## src/rtl/matvec_mac_sequencer.sv

```systemverilog
// Matrix-by-vector product C = A*B sequenced through one shared multiply-accumulate unit.
// Optional stall counter output perf_stall is enabled by defining MATVEC_PERF_EN.
module matvec_mac_sequencer #(
   parameter int N      = 4,
   parameter int DATA_W = 7,
   parameter int ACC_W  = 18,
   parameter int ADDR_W = 4,
   localparam int ROW_W = (N > 1) ? $clog2(N) : 1
) (
   input  logic              clk,
   input  logic              rst,
   input  logic              ld_en,
   input  logic              ld_sel,
   input  logic [ADDR_W-1:0] ld_addr,
   input  logic [DATA_W-1:0] ld_data,
   output logic              ld_err,
   input  logic              start,
   output logic              busy,
   output logic              done,
   output logic              out_valid,
   input  logic              out_ready,
   output logic [ROW_W-1:0]  out_row,
   output logic [ACC_W-1:0]  out_data
`ifdef MATVEC_PERF_EN
   ,
   output logic [15:0]       perf_stall
`endif
);

   localparam int IDX_W = (N > 1) ? $clog2(N * N) : 1;
   localparam logic [ROW_W-1:0] LAST    = ROW_W'(N - 1);
   localparam logic [ADDR_W:0]  A_DEPTH = (ADDR_W + 1)'(N * N);
   localparam logic [ADDR_W:0]  B_DEPTH = (ADDR_W + 1)'(N);

   typedef enum logic [1:0] {IDLE, MAC, EMIT, DONE} state_t;

   state_t state, state_nxt;

   logic [DATA_W-1:0]   a_mem [N*N];
   logic [DATA_W-1:0]   b_mem [N];
   logic [ROW_W-1:0]    row, col;
   logic [ACC_W-1:0]    acc;
   logic                addr_ok, wr_ok;
   logic [IDX_W-1:0]    a_idx;
   logic [2*DATA_W-1:0] prod;
   logic [ACC_W-1:0]    prod_ext;

   assign busy      = (state != IDLE);
   assign out_valid = (state == EMIT);
   assign done      = (state == DONE);
   assign out_row   = row;
   assign out_data  = acc;

   assign addr_ok = ld_sel ? ({1'b0, ld_addr} < B_DEPTH) : ({1'b0, ld_addr} < A_DEPTH);
   assign wr_ok   = ld_en & ~busy & addr_ok;

   assign a_idx    = IDX_W'(int'(row) * N + int'(col));
   assign prod     = {{DATA_W{1'b0}}, a_mem[a_idx]} * {{DATA_W{1'b0}}, b_mem[col]};
   assign prod_ext = ACC_W'(prod);

   always_ff @(posedge clk) begin
      if (rst) state <= IDLE;
      else     state <= state_nxt;
   end

   // NOTE: the default assignment first means every path drives state_nxt, so no latch is inferred.
   always_comb begin
      state_nxt = state;
      unique case (state)
         IDLE:    if (start) state_nxt = MAC;
         MAC:     if (col == LAST) state_nxt = EMIT;
         EMIT:    if (out_ready) state_nxt = (row == LAST) ? DONE : MAC;
         DONE:    state_nxt = IDLE;
         default: state_nxt = IDLE;
      endcase
   end

   // NOTE: non-blocking assignments here so every register samples pre-edge values, including acc reading col.
   always_ff @(posedge clk) begin
      if (rst) begin
         // NOTE: storage is cleared on reset on purpose; this makes it a register file, not an inferable RAM.
         for (int i = 0; i < N * N; i++) a_mem[i] <= '0;
         for (int i = 0; i < N; i++)     b_mem[i] <= '0;
         ld_err <= 1'b0;
         acc    <= '0;
         row    <= '0;
         col    <= '0;
      end else begin
         ld_err <= ld_en & (busy | ~addr_ok);
         if (wr_ok) begin
            if (ld_sel) b_mem[ld_addr[ROW_W-1:0]] <= ld_data;
            else        a_mem[ld_addr[IDX_W-1:0]] <= ld_data;
         end
         unique case (state)
            IDLE: begin
               if (start) begin
                  row <= '0;
                  col <= '0;
               end
            end
            MAC: begin
               acc <= (col == '0) ? prod_ext : acc + prod_ext;
               col <= (col == LAST) ? '0 : col + ROW_W'(1);
            end
            EMIT: begin
               if (out_ready && row != LAST) row <= row + ROW_W'(1);
            end
            default: ;
         endcase
      end
   end

`ifdef MATVEC_PERF_EN
   always_ff @(posedge clk) begin
      if (rst)                                   perf_stall <= '0;
      else if (state == IDLE && start)           perf_stall <= '0;
      else if (out_valid && !out_ready && perf_stall != 16'hFFFF)
                                                 perf_stall <= perf_stall + 16'd1;
   end
`endif

endmodule

```

## config.mk

```make
export PLATFORM = ihp-sg13g2
export DESIGN_NAME = matvec_mac_sequencer
export DESIGN_NICKNAME = d
export VERILOG_FILES = /design/src/rtl/matvec_mac_sequencer.sv
export SDC_FILE = /design/constraint.sdc
export NUM_CORES = 1
export LEC_CHECK = 0
export BUFFER_PORTS_ARGS = -buffer_cell sg13g2_buf_2
export CAP_MARGIN = 5
export CORE_MARGIN = 20
export CORE_UTILIZATION = 50
export DETAILED_ROUTE_END_ITERATION = 7
export GPL_TIMING_DRIVEN = 0
export MAX_ROUTING_LAYER = Metal4
export PLACE_DENSITY = 0.73
export SYNTH_ARGS = -nofsm -noshare
export SYNTH_HDL_FRONTEND = slang
export SYNTH_SLANG_ARGS = --single-unit
```

## constraint.sdc

```tcl
create_clock -name clk -period 4.47 [get_ports clk]
set_input_delay 0.447 -clock clk [delete_from_list [all_inputs] [get_ports clk]]
set_output_delay 0.447 -clock clk [all_outputs]
set_load 0.1 [all_outputs]
```

After elaboration in Yosys (flattened, before gate mapping) --
Memory sizes are Yosys's and may differ from the RTL's. A register that Yosys moved wholly into a read port is not among the register bits. Index checks and enable logic that the tools add are counted.
Word-level totals: flip-flop bits (word level) 25, bits in latches 0, RAM bits 140, bits in read-only memories 0, input port bits 17, word-level logic and storage cells 70, memories kept 2
Cells by class: add/sub/neg operators 4, $mul 1, div/mod/pow operators 0, magnitude comparators 1, equal/unequal tests 10, shifts and indexed selects 0, mux-type cells 30, bitwise gates (word level) 6, reductions and logical operators 11
Memory list:
- a_mem | depth 16, width 7, rd ports 1, clocked after Yosys merged registers in 0, write ports 16, line 39 | logic [DATA_W-1:0] a_mem [N*N];
- b_mem | depth 4, width 7, rd ports 1, clocked after Yosys merged registers in 1, write ports 4, line 40 | logic [DATA_W-1:0] b_mem [N];
Operator list (number):
- 2-bit 2-to-1 mux | 10
- 18-bit by 14-bit adder with 18-bit output | 1
- 18-bit 2-to-1 mux | 1
- 7-bit by 7-bit multiplier with 14-bit output | 1
- 7-bit 2-to-1 mux | 2
- 7-bit OR reduction | 2
- 1-bit 2-to-1 mux | 13
- 2-bit equality test, second input constant | 4
- 2-bit case mux with 2 select lines | 2
- 2-bit case mux with 4 select lines | 1
- 2-bit inequality test, second input constant | 3
- 3-bit AND reduction | 2
- 2-bit nonzero test | 3
- 2-bit by 1-bit adder with 2-bit output, second input constant | 2
- 4-bit by 2-bit adder with 4-bit output | 1
- 2-bit zero test | 2
- 4-bit by 3-bit < comparator with 1-bit output, second input constant | 1
- 4-bit 2-to-1 mux | 1
- 2-bit by 1-bit inequality test with 1-bit output, second input constant | 2
- 1-bit AND | 3
- 2-bit by 1-bit equality test with 1-bit output, second input constant | 1
- 1-bit inverter | 2
- 2-bit AND reduction | 1
- 1-bit logical AND | 1
- 1-bit OR | 1

Longest topological paths before layout --
Gate-level depths: netlist (run 1).
depth after elaboration 9, depth in mapped cells 31, gate-level depth less buffers 23

Least setup slack after synthesis (run 1) --
OpenSTA, ideal clock, no wires.
kind flip-flop to flip-flop, from register row[0] (netlist: out_row[0]), to register acc[15] (netlist: out_data[15]), setup time 0.128 ns, arrival 3.629 ns, required time 4.342 ns, path slack 0.713 ns, stages on the path, launching flop included 28, path buffers 4, cells stage by stage dfrbpq_1 buf_16 nand2b_2 buf_8 o21ai_1 nor4_2 o21ai_1 buf_4 xnor2_1 xnor2_1 xnor2_1 xnor2_1 o21ai_1 a21oi_2 a21o_1 buf_8 a21oi_2 nor4_2 xnor2_1 nand2_2 nand2_1 a221oi_1 nand4_1 a21oi_1 o21ai_1 a21oi_2 or3_1 a21oi_1
On the way: word-level cells in the longest chain between the ends 5
RTL lines:
- start: declaration | line 41 | logic [ROW_W-1:0] row, col;
- start signal: assignment | line 106 | if (out_ready && row != LAST) row <= row + ROW_W'(1);
- 4-bit by 2-bit adder with 4-bit output | line 57 | assign a_idx = IDX_W'(int'(row) * N + int'(col));
- memory read 16 x 7 bit
- 7-bit by 7-bit multiplier with 14-bit output | line 58 | assign prod = {{DATA_W{1'b0}}, a_mem[a_idx]} * {{DATA_W{1'b0}}, b_mem[col]};
- 18-bit by 14-bit adder with 18-bit output | line 102 | acc <= (col == '0) ? prod_ext : acc + prod_ext;
- 18-bit 2-to-1 mux | line 102
- end signal: assignment | line 102
- end: declaration | line 42 | logic [ACC_W-1:0] acc;
Every way passes these cells. A chain may end at the register's enable or synchronous reset.

Worst setup path after layout (run 1) --
from register col[0], to register acc[12] (netlist: out_data[12])
On the way: word-level cells in the longest chain between the ends 5, elaborated cells on any way between the ends 6, those cells by class add/sub (2); mul (1); mux (1); reduce/logical (1); memory (1)
RTL lines:
- start: declaration | line 41
- start signal: assignment | line 103 | col <= (col == LAST) ? '0 : col + ROW_W'(1);
- 4-bit by 2-bit adder with 4-bit output | line 57
- memory read 16 x 7 bit
- 7-bit by 7-bit multiplier with 14-bit output | line 58
- 18-bit by 14-bit adder with 18-bit output | line 102
- 18-bit 2-to-1 mux * | line 102
Every way passes the cells marked *; elsewhere a longest branch is shown, timed or not.

==> impl_metrics.tcl, run 1 <==
set metrics [dict create \
    timing.final.max_slew_violations 0 \
    wl_per_cell_um 28.8 \
    ir_drop_mv 3.08 \
    cts_sinks 167 \
    cap_violations 0 \
    synthCells 1394 \
    cp-start-kind "register" \
    cts_buffer_depth 3 \
    critPathLaunch "col[0]" \
    ant_nets 0 \
    syn_area_um2 21700 \
    grt_setup_unrepaired "true" \
    first_pass_iters 5 \
    area_delta_synth_final_pct 21.9 \
    portBuffers 30 \
    drt_iter0_drc 779 \
    avgSynthCellArea_um2 15.5 \
    hp-class "primary input to register" \
    drc 0 \
    worst_slack_ps 63.3 \
    vias 11200 \
    crit_type "register to register" \
    relSlewSlack_pct 81.8 \
    hold-worst-slack_ps 255 \
    ys_top_cells_by_area "dfrbpq_1, mux2_1, nand2_1" \
    violations "fanout limit" \
    ys_seq_area_share_pct 37.8 \
    place_ws_ps -1170 \
    clk_pin_slew_ps 30 \
    synth_top_area_cell "dfrbpq_1" \
    drive_gt1_share_pct 11.4 \
    crit_end "out_data[12]" \
    wl_mm 52.2 \
    setup_violations 0 \
    clk_latency_ps 370 \
    grt_pass1_wl_mm 77.5 \
    cp_common_cell "buf_1" \
    path_max_fanout 8 \
    power.leakage_nw 1160 \
    rows 54 \
    r2r_cells 37 \
    cp_slowest_cell "a221oi_1" \
    die_h_um 248 \
    instances_no_fill 1814 \
    powerDensity_nw_per_um2 146 \
    outcome "complete, but fails checks" \
    nNetsFinal 1826 \
    cp.required_ps 4710 \
    crit_path_end_kind "register" \
    reg2reg_from "col[0]" \
    place.gp.congestion 0.590 \
    yosysUniqueCellTypes 39 \
    power_mw 3.87 \
    start_util_pct 51.0 \
    diodes 0 \
    finalClockSkew_ps 8.59 \
    grt_max_degree 17 \
    drv_fanout 1 \
    synth.top_cell.area_share_pct 37.8 \
    via_per_inst 6.18 \
    hold_viol_final 0 \
    regToRegSetupSlack_ps 60 \
    io_pins 41 \
    ys_ff_latch 167 \
    core_um2 42400 \
    tightestPinTransition_ps 456 \
    cp_slowest_stage_delay_ps 240 \
    cts_tree "done" \
    wl_metal2_mm 28.1 \
    tapCellCount 0 \
    htreeDepth 5 \
    cts_root_buffer "buf_8" \
    fin_crit_sh_pct 98.6 \
    wl_metal4_mm 3.81 \
    die_w_um 248 \
    grt_antenna_before_repair 0 \
    grt_pass1_vias 10800 \
    numCtsBuffers 49 \
    placed_cells 1658 \
    dr_wl_metal3_mm 20.3 \
    hpwlAfterDp_mm 39.2 \
    dieArea_um2 61600 \
    final_util_pct 62.2 \
    worst-endpoint-arrival_ps 4650 \
    r2r_end "out_data[12]" \
    grtUsageTotal_pct 15.2 \
    fmax_mhz 227 \
    fin_crit_ps 4410 \
    ys_warn_count 1 \
    grt.overflow.total 0 \
]
==> per-stage QoR <==
step | TNS [ps] | area (µm²)
2_1_floorplan | 0 | 22900
3_3_place_gp | -307 | 23100
3_5_place_dp | -8920 | 23600
4_1_cts | 0 | 25700
5_1_grt | -1410 | 26400
6_report | 0 | 26400
==> cell type report <==
class | count | area (µm²)
fillers | 2198 | 16000
multi-input cells | 1062 | 12300
flip-flops and latches | 167 | 8180
repair buffers | 202 | 1820
clock buffers | 49 | 1500
tie cells | 167 | 1210
plain buffers | 121 | 1160
inverters | 39 | 221
clock inverters | 7 | 38.1
==> report_power, final <==
part / internal (mW) / switching (mW) / total (mW)
logic: 0.0920 / 0.149 / 0.241
clock network: 1.07 / 0.519 / 1.59
registers: 2.04 / 0.00405 / 2.04
==> how the worst min path moves through the flow <==
stage,from,to,depth (start not counted)
3_3_place_gp,a_mem[6][3],a_mem[6][3],2
2_1_floorplan,a_mem[4][2],a_mem[4][2],2
6_report,ld_en,ld_err,3
4_1_cts,ld_en,ld_err,3
5_1_grt,ld_en,ld_err,3
3_5_place_dp,a_mem[4][3],a_mem[4][3],2
==> cell families after synthesis <==
family          share of synthesized area (%)
compound gates                           12.1
xor+xnor                                 4.42
buf+inv                                  6.35
flops                                    37.8
mux                                      16.9
other cells                            0.0335
simple gates                             22.4
==> state kept, by name, summed over array words and instances, names as in the netlist, named ones only <==
name	flops
out_row	2
ld_err	1
a_mem	112
b_mem	28
state	2
col	2
out_data	18
==> layer usage <==
metal / track usage [%] / vias up / share of wire [%]
Metal5: - / - / 0
Metal1: - / 5623 / -
Metal4: 1.05 / 0 / 7.3
Metal2: 28.9 / 5127 / 54
Metal3: 15.6 / 469 / 39
==> critical path: cells and delay by family, from the launching register on <==
family,cells,cell delay [ps]
compound gates,10,1290
xor+xnor,5,700
buf+inv,14,1240
flops,1,200
mux,1,210
simple gates,7,630
==> layout by cell type, fill, tap and decap left out, types with 46 or more instances in the layout <==
cell type	Yosys	routed
a21oi_1	67	62
buf_1	99	223
buf_2	14	71
buf_8	5	46
dfrbpq_1	167	165
mux2_1	153	147
nand2_1	164	154
nor2_1	94	84
nor2b_1	116	115
o21ai_1	122	122
tiehi	1	167
xnor2_1	51	51
==> repair_timing <==
item,4_1_cts,5_1_grt
resized for setup,28,73
endpoints found under the setup margin,11,8
pin swaps,30,72
setup buffers,53,53
hold buffers,0,0
hold endpoints to repair,0,0
==> Yosys cell counts <==
| cell type | n |
|---|---|
| buf_1 | 99 |
| nor2_1 | 94 |
| nand2b_1 | 22 |
| nor4_1 | 7 |
| xor2_1 | 15 |
| nor4_2 | 4 |
| or4_1 | 6 |
| nand4_1 | 12 |
| nand2_1 | 164 |
| a21oi_1 | 67 |
| o21ai_1 | 122 |
| nor3_2 | 3 |
| or2_1 | 13 |
| buf_8 | 5 |
| buf_2 | 14 |
| xnor2_1 | 51 |
| and4_1 | 1 |
| tiehi | 1 |
| buf_16 | 3 |
| nor3_1 | 36 |
| and2_1 | 28 |
| buf_4 | 4 |
| mux4_1 | 23 |
| or3_1 | 13 |
| mux2_1 | 153 |
| inv_1 | 38 |
| and3_1 | 4 |
| a21oi_2 | 3 |
| a22oi_1 | 21 |
| nand2_2 | 1 |
| nor2_2 | 2 |
| nand2b_2 | 1 |
| inv_4 | 1 |
| dfrbpq_1 | 167 |
| nand3_1 | 27 |
| a21o_1 | 22 |
| nand3b_1 | 6 |
| nor2b_1 | 116 |
| a221oi_1 | 25 |
No activity file was read; power rests on OpenSTA's default activity.
==> inputs of run 2 (changes only) <==
REMOVE_ABC_BUFFERS = 1   (was default)
SLEW_MARGIN = 20   (was default)
==> run 2 against run 1 <==
Compared with the run above:
- sequential power hardly changed
- count of clock-buffer cells in the layout stayed put
- the run still ends with fanout limit unresolved
- die area stayed put
==> impl_metrics.tcl, run 2 (synthesis gave the netlist of run 1 again) <==
set metrics [dict create \
    ant_nets 0 \
    io_pins 41 \
    crit_type "register to register" \
    cap_violations 0 \
    hold_viol_final 0 \
    violations "fanout limit" \
    timing.final.max_slew_violations 0 \
    die_w_um 248 \
    grt_pass1_vias 10600 \
    cts_root_buffer "buf_8" \
    nNetsFinal 1743 \
    instances_no_fill 1731 \
    finalClockSkew_ps 23.4 \
    first_pass_iters 7 \
    drive_gt1_share_pct 10.5 \
    power.leakage_nw 1210 \
    cp-start-kind "register" \
    worst-endpoint-arrival_ps 4470 \
    nFillCells 2199 \
    grt_pass1_wl_mm 72.5 \
    largest_reg_flops 112 \
    numCtsBuffers 49 \
    place.gp.congestion 0.623 \
    tightestPinTransition_ps 424 \
    wl_mm 47.3 \
    relSlewSlack_pct 83.1 \
    cp_common_cell "xnor2_1" \
    fmax_mhz 236 \
    cts_tree "done" \
    clk_pin_slew_ps 30 \
    path_max_fanout 8 \
    place_area_um2 22900 \
    die_h_um 248 \
    grt_antenna_before_repair 0 \
    tapCellCount 0 \
    drt_iter0_drc 760 \
    wl_per_cell_um 27.3 \
    mostFrequentLayoutCells "tiehi, dfrbpq_1, buf_1" \
    diodes 0 \
    rows 54 \
    hp-class "primary input to register" \
    outcome "complete, but fails checks" \
    ir_drop_mv 16.8 \
    fin_crit_ps 4240 \
    cts_sinks 167 \
    grtUsageTotal_pct 13.9 \
    critical-path-top-delay-family "simple AND/OR/NAND/NOR gates" \
    fin_crit_sh_pct 94.7 \
    regMostFlops "a_mem" \
    htreeDepth 5 \
    cts_buffer_depth 3 \
    drc 0 \
    drv_fanout 1 \
    hpwlAfterDp_mm 34.5 \
    grt.overflow.total 0 \
    vias 10900 \
    start_util_pct 51.0 \
    via_per_inst 6.32 \
    crit_path_end_kind "register" \
    dieArea_um2 61600 \
    grt_setup_unrepaired "true" \
    finish.instance_area_um2 25500 \
    clk_latency_ps 380 \
    cts_hold_repair.buffers 0 \
    placed_cells 1584 \
    grt_max_degree 17 \
    setup_violations 0 \
    area_delta_synth_final_pct 17.9 \
    portBuffers 40 \
    cp_slowest_cell "mux4_1" \
    cp.required_ps 4700 \
    powerDensity_nw_per_um2 152 \
    core_um2 42400 \
    crit_buf_inv 7 \
    cp_slowest_stage_delay_ps 240 \
    layout_commonest_cell "tiehi" \
]
-- run 2: changes by cell type in the layout (fill, tap and decap cells not counted), moves of 6 or more --
| cell | change |
|---|---|
| buf_1 | -67 |
| buf_2 | -7 |
| mux2_1 | +6 |
| mux2_2 | -6 |
| nor2_1 | +6 |
| nor2_2 | -6 |
-- run 2: worst paths after layout --
| check | start | endpoint | slack [ps] | depth (start not counted) |
|---|---|---|---|---|
| max | col[0] | out_data[14] | 230 | 29 |
| min | ld_en | ld_err | 250 | 3 |
| min reg2reg | a_mem[5][2] | a_mem[5][2] | 290 | 2 |
| max reg2reg | col[0] | out_data[14] | 230 | 29 |
-- run 2: stage by stage --
step | hold slack (ps) | utilization, % | TNS, ps | setup WS, ps | total power [mW]
after CTS | 216 | 58.5 | 0 | 12.3 | 3.85
after floorplan | 272 | - | -4540 | -611 | 2.18
after global placement | 281 | 52.0 | -24330 | -2210 | 2.24
after detailed placement | 285 | 53.9 | -10450 | -1210 | 2.26
after global routing | 216 | 60.2 | -423 | -118 | 3.96
final | 247 | 60.2 | 0 | 235 | 3.87
-- run 2: power breakdown --
group / internal [mW] / switching [mW]
clock network: 1.07 / 0.536
logic: 0.0874 / 0.140
registers: 2.04 / 0.00550
-- run 2: metal layers --
| metal | track usage [%] | vias to the layer above | wire [µm] |
|---|---|---|---|
| Metal5 | - | - | 0 |
| Metal4 | 0.781 | 0 | 3320 |
| Metal3 | 14.3 | 475 | 18900 |
| Metal2 | 26.4 | 5002 | 25100 |
| Metal1 | - | 5457 | - |
-- run 2: worst reg2reg max path, delay by kind of cell (launching register included) --
| family | cells | stage delay (ps) |
|---|---|---|
| AOI/OAI and AO/OA | 6 | 750 |
| and+or+nand+nor | 9 | 980 |
| xor gates and xnor gates | 5 | 700 |
| buffers and inverters | 7 | 960 |
| DFF | 1 | 200 |
| muxes | 2 | 470 |
-- run 2: repair_timing --
action                     in CTS  in global routing
setup endpoints to repair      12                  8
setup buffers                  43                 54
gates resized for setup        27                 59
pin swaps                      29                 54
hold endpoints to repair        0                  0
-- run 2: area by class of cell --
type | instances | area (µm²) | share of cell area [%]
inverters | 39 | 221 | 0.867
clock buffers | 49 | 1500 | 5.89
tie cells | 167 | 1210 | 4.75
multi-input cells | 1062 | 12200 | 47.9
clock inverters | 7 | 38.1 | 0.149
flip-flops and latches | 167 | 8190 | 32.1
repair buffers | 240 | 2150 | 8.41
==> inputs of run 3 (changes only) <==
MAX_ROUTING_LAYER = default   (was Metal4)
==> run 3 against run 2 <==
Compared with the run above:
- the flow still finishes with violations (fanout limit)
- wire length increased by 0.25%
- count of clock-buffer cells in the layout is the same
- non-clock buffer count rose by 5
- register-to-register slack lost 40 ps
- power down 0.15%
- maximum frequency shrank 1.0%
- setup slack got worse by 43 ps
- global-route usage shrank 3.9 points
- worst hold slack better by 1.8 ps
- flip-flop and latch count unchanged
- largest power group unchanged
==> impl_metrics.tcl, run 3 (synthesis gave the netlist of run 1 again) <==
set metrics [dict create \
    p_clk_share_pct 41.3 \
    grt_setup_unrepaired "true" \
    wl_metal4_mm 3.38 \
    nFillCells 2187 \
    finalClockSkew_ps 20.7 \
    cp_slowest_cell "dfrbpq_2" \
    cts_buffer_depth 3 \
    clk_latency_ps 380 \
    first_pass_iters 6 \
    final_util_pct 60.3 \
    clk_pin_slew_ps 30 \
    ff_latch_area_um2 8190 \
    path_max_fanout 8 \
    power_mw 3.87 \
    wl_metal2_mm 25.1 \
    outcome "complete, but fails checks" \
    numCtsBuffers 49 \
    grt_pass1_wl_mm 72.3 \
    seqPwrFrac_pct 52.8 \
    drv_fanout 1 \
    relSlewSlack_pct 82.5 \
    hold-worst-slack_ps 248 \
    fin_crit_ps 4280 \
    p_sw_share_pct 17.5 \
    drive_gt1_share_pct 10.5 \
    p_switching_mw 0.676 \
    drc 0 \
    cts_hold_repair.buffers 0 \
    diodes 0 \
    tapCellCount 0 \
    start_util_pct 51.0 \
    hp-class "primary input to register" \
    ir_drop_mv 16.7 \
    die_w_um 248 \
    hpwlAfterDp_mm 34.5 \
    grt.overflow.total 0 \
    grt_antenna_before_repair 0 \
    setup_violations 0 \
    comb_power_share_pct 5.9 \
    cp-start-kind "register" \
    crit_path_end_kind "register" \
    cts_sinks 167 \
    grt_max_degree 17 \
    rows 54 \
    violations "fanout limit" \
    fin_crit_sh_pct 95.7 \
    cts_root_buffer "buf_8" \
    via_per_inst 6.32 \
    reg2reg_from "col[0]" \
    grt_pass1_vias 10600 \
    hp-start "ld_en" \
    crit_type "register to register" \
    power.internal_mw 3.19 \
    place.gp.congestion 0.505 \
    dieArea_um2 61600 \
    timing.final.max_slew_violations 0 \
    regToRegSetupSlack_ps 190 \
    drt_iter0_drc 766 \
    ant_nets 0 \
    largest_reg_flops 112 \
    layout_commonest_cell "tiehi" \
    cp.required_ps 4700 \
    portBuffers 40 \
    powerDensity_nw_per_um2 151 \
    wl_mm 47.4 \
    wl_per_cell_um 27.3 \
    dr_wl_metal3_mm 18.9 \
    htreeDepth 5 \
    cp_slowest_stage_delay_ps 210 \
    fmax_mhz 234 \
    area_delta_synth_final_pct 18.1 \
    die_h_um 248 \
    hold_viol_final 0 \
    cp_common_cell "o21ai_1" \
    cap_violations 0 \
    vias 11000 \
    worst-endpoint-arrival_ps 4510 \
    regMostFlops "a_mem" \
    grtUsageTotal_pct 10.0 \
    critPathLaunch "col[0]" \
    tightestPinTransition_ps 438 \
    multi_input_area_um2 12200 \
    nNetsFinal 1748 \
    io_pins 41 \
    cts_tree "done" \
    power.leakage_nw 1210 \
    core_um2 42400 \
    mostFrequentLayoutCells "tiehi, dfrbpq_1, buf_1" \
]
[run 3: cell count changes in the layout (fill, tap and decap cells not counted), moves of 2 or more]
cell,delta
buf_2,+2
a21oi_2,-2
a21oi_1,+2
buf_1,+3
[run 3: area by class of cell]
| cell class | count | area share, % |
|---|---|---|
| repair buffers | 245 | 8.55 |
| tie cells | 167 | 4.74 |
| clock buffers | 49 | 5.88 |
| multi-input cells | 1062 | 47.8 |
| inverters | 39 | 0.859 |
| clock inverters | 7 | 0.149 |
| flip-flops and latches | 167 | 32.0 |
[run 3: worst paths after layout]
| path | end | cells after the start |
|---|---|---|
| worst max-delay path | out_data[17] | 31 |
| worst min-delay path | ld_err | 3 |
| worst max register to register | out_data[17] | 31 |
| worst min register to register | a_mem[4][5] | 2 |
[run 3: worst max-delay path: cells and delay by family, from the launching register on]
kind	cells	cell delay [ps]
compound gates	17	2310
buf+inv	8	810
mux	1	170
simple gates	5	600
flops	1	210
[run 3: stage by stage]
step / setup WS (ps) / setup TNS, ps / std cells / cell area, µm²
after floorplan: -611 / -4540 / 1435 / 21700
after global placement: -2210 / -24330 / 1475 / 22100
after detailed placement: -1210 / -10450 / 1584 / 22900
after CTS: 12.3 / 0 / 1681 / 24800
after global routing: -118 / -444 / 1736 / 25600
final: 192 / 0 / 1736 / 25600
[run 3: layer usage]
layer	global-route usage, %	vias to the layer above	share of wire [%]
Metal1	-	5469	-
Metal3	14.3	488	40
Metal5	0	-	0.040
Metal2	26.5	5011	53
Metal4	0.724	4	7.1
[run 3: repair_timing]
item	CTS	global route
resized for setup	27	58
hold endpoints to repair	0	0
pin swaps	29	58
setup endpoints to repair	12	8
setup buffers	43	59
[run 3: power by group through the flow]
stage | clock, mW | combinational, mW | sequential [mW]
finish | 1.60 | 0.227 | 2.04
global route | 1.67 | 0.246 | 2.04
CTS | 1.61 | 0.204 | 2.04
detailed placement | 0 | 0.199 | 2.06
global placement | 0 | 0.168 | 2.07
floorplan | 0 | 0.107 | 2.07
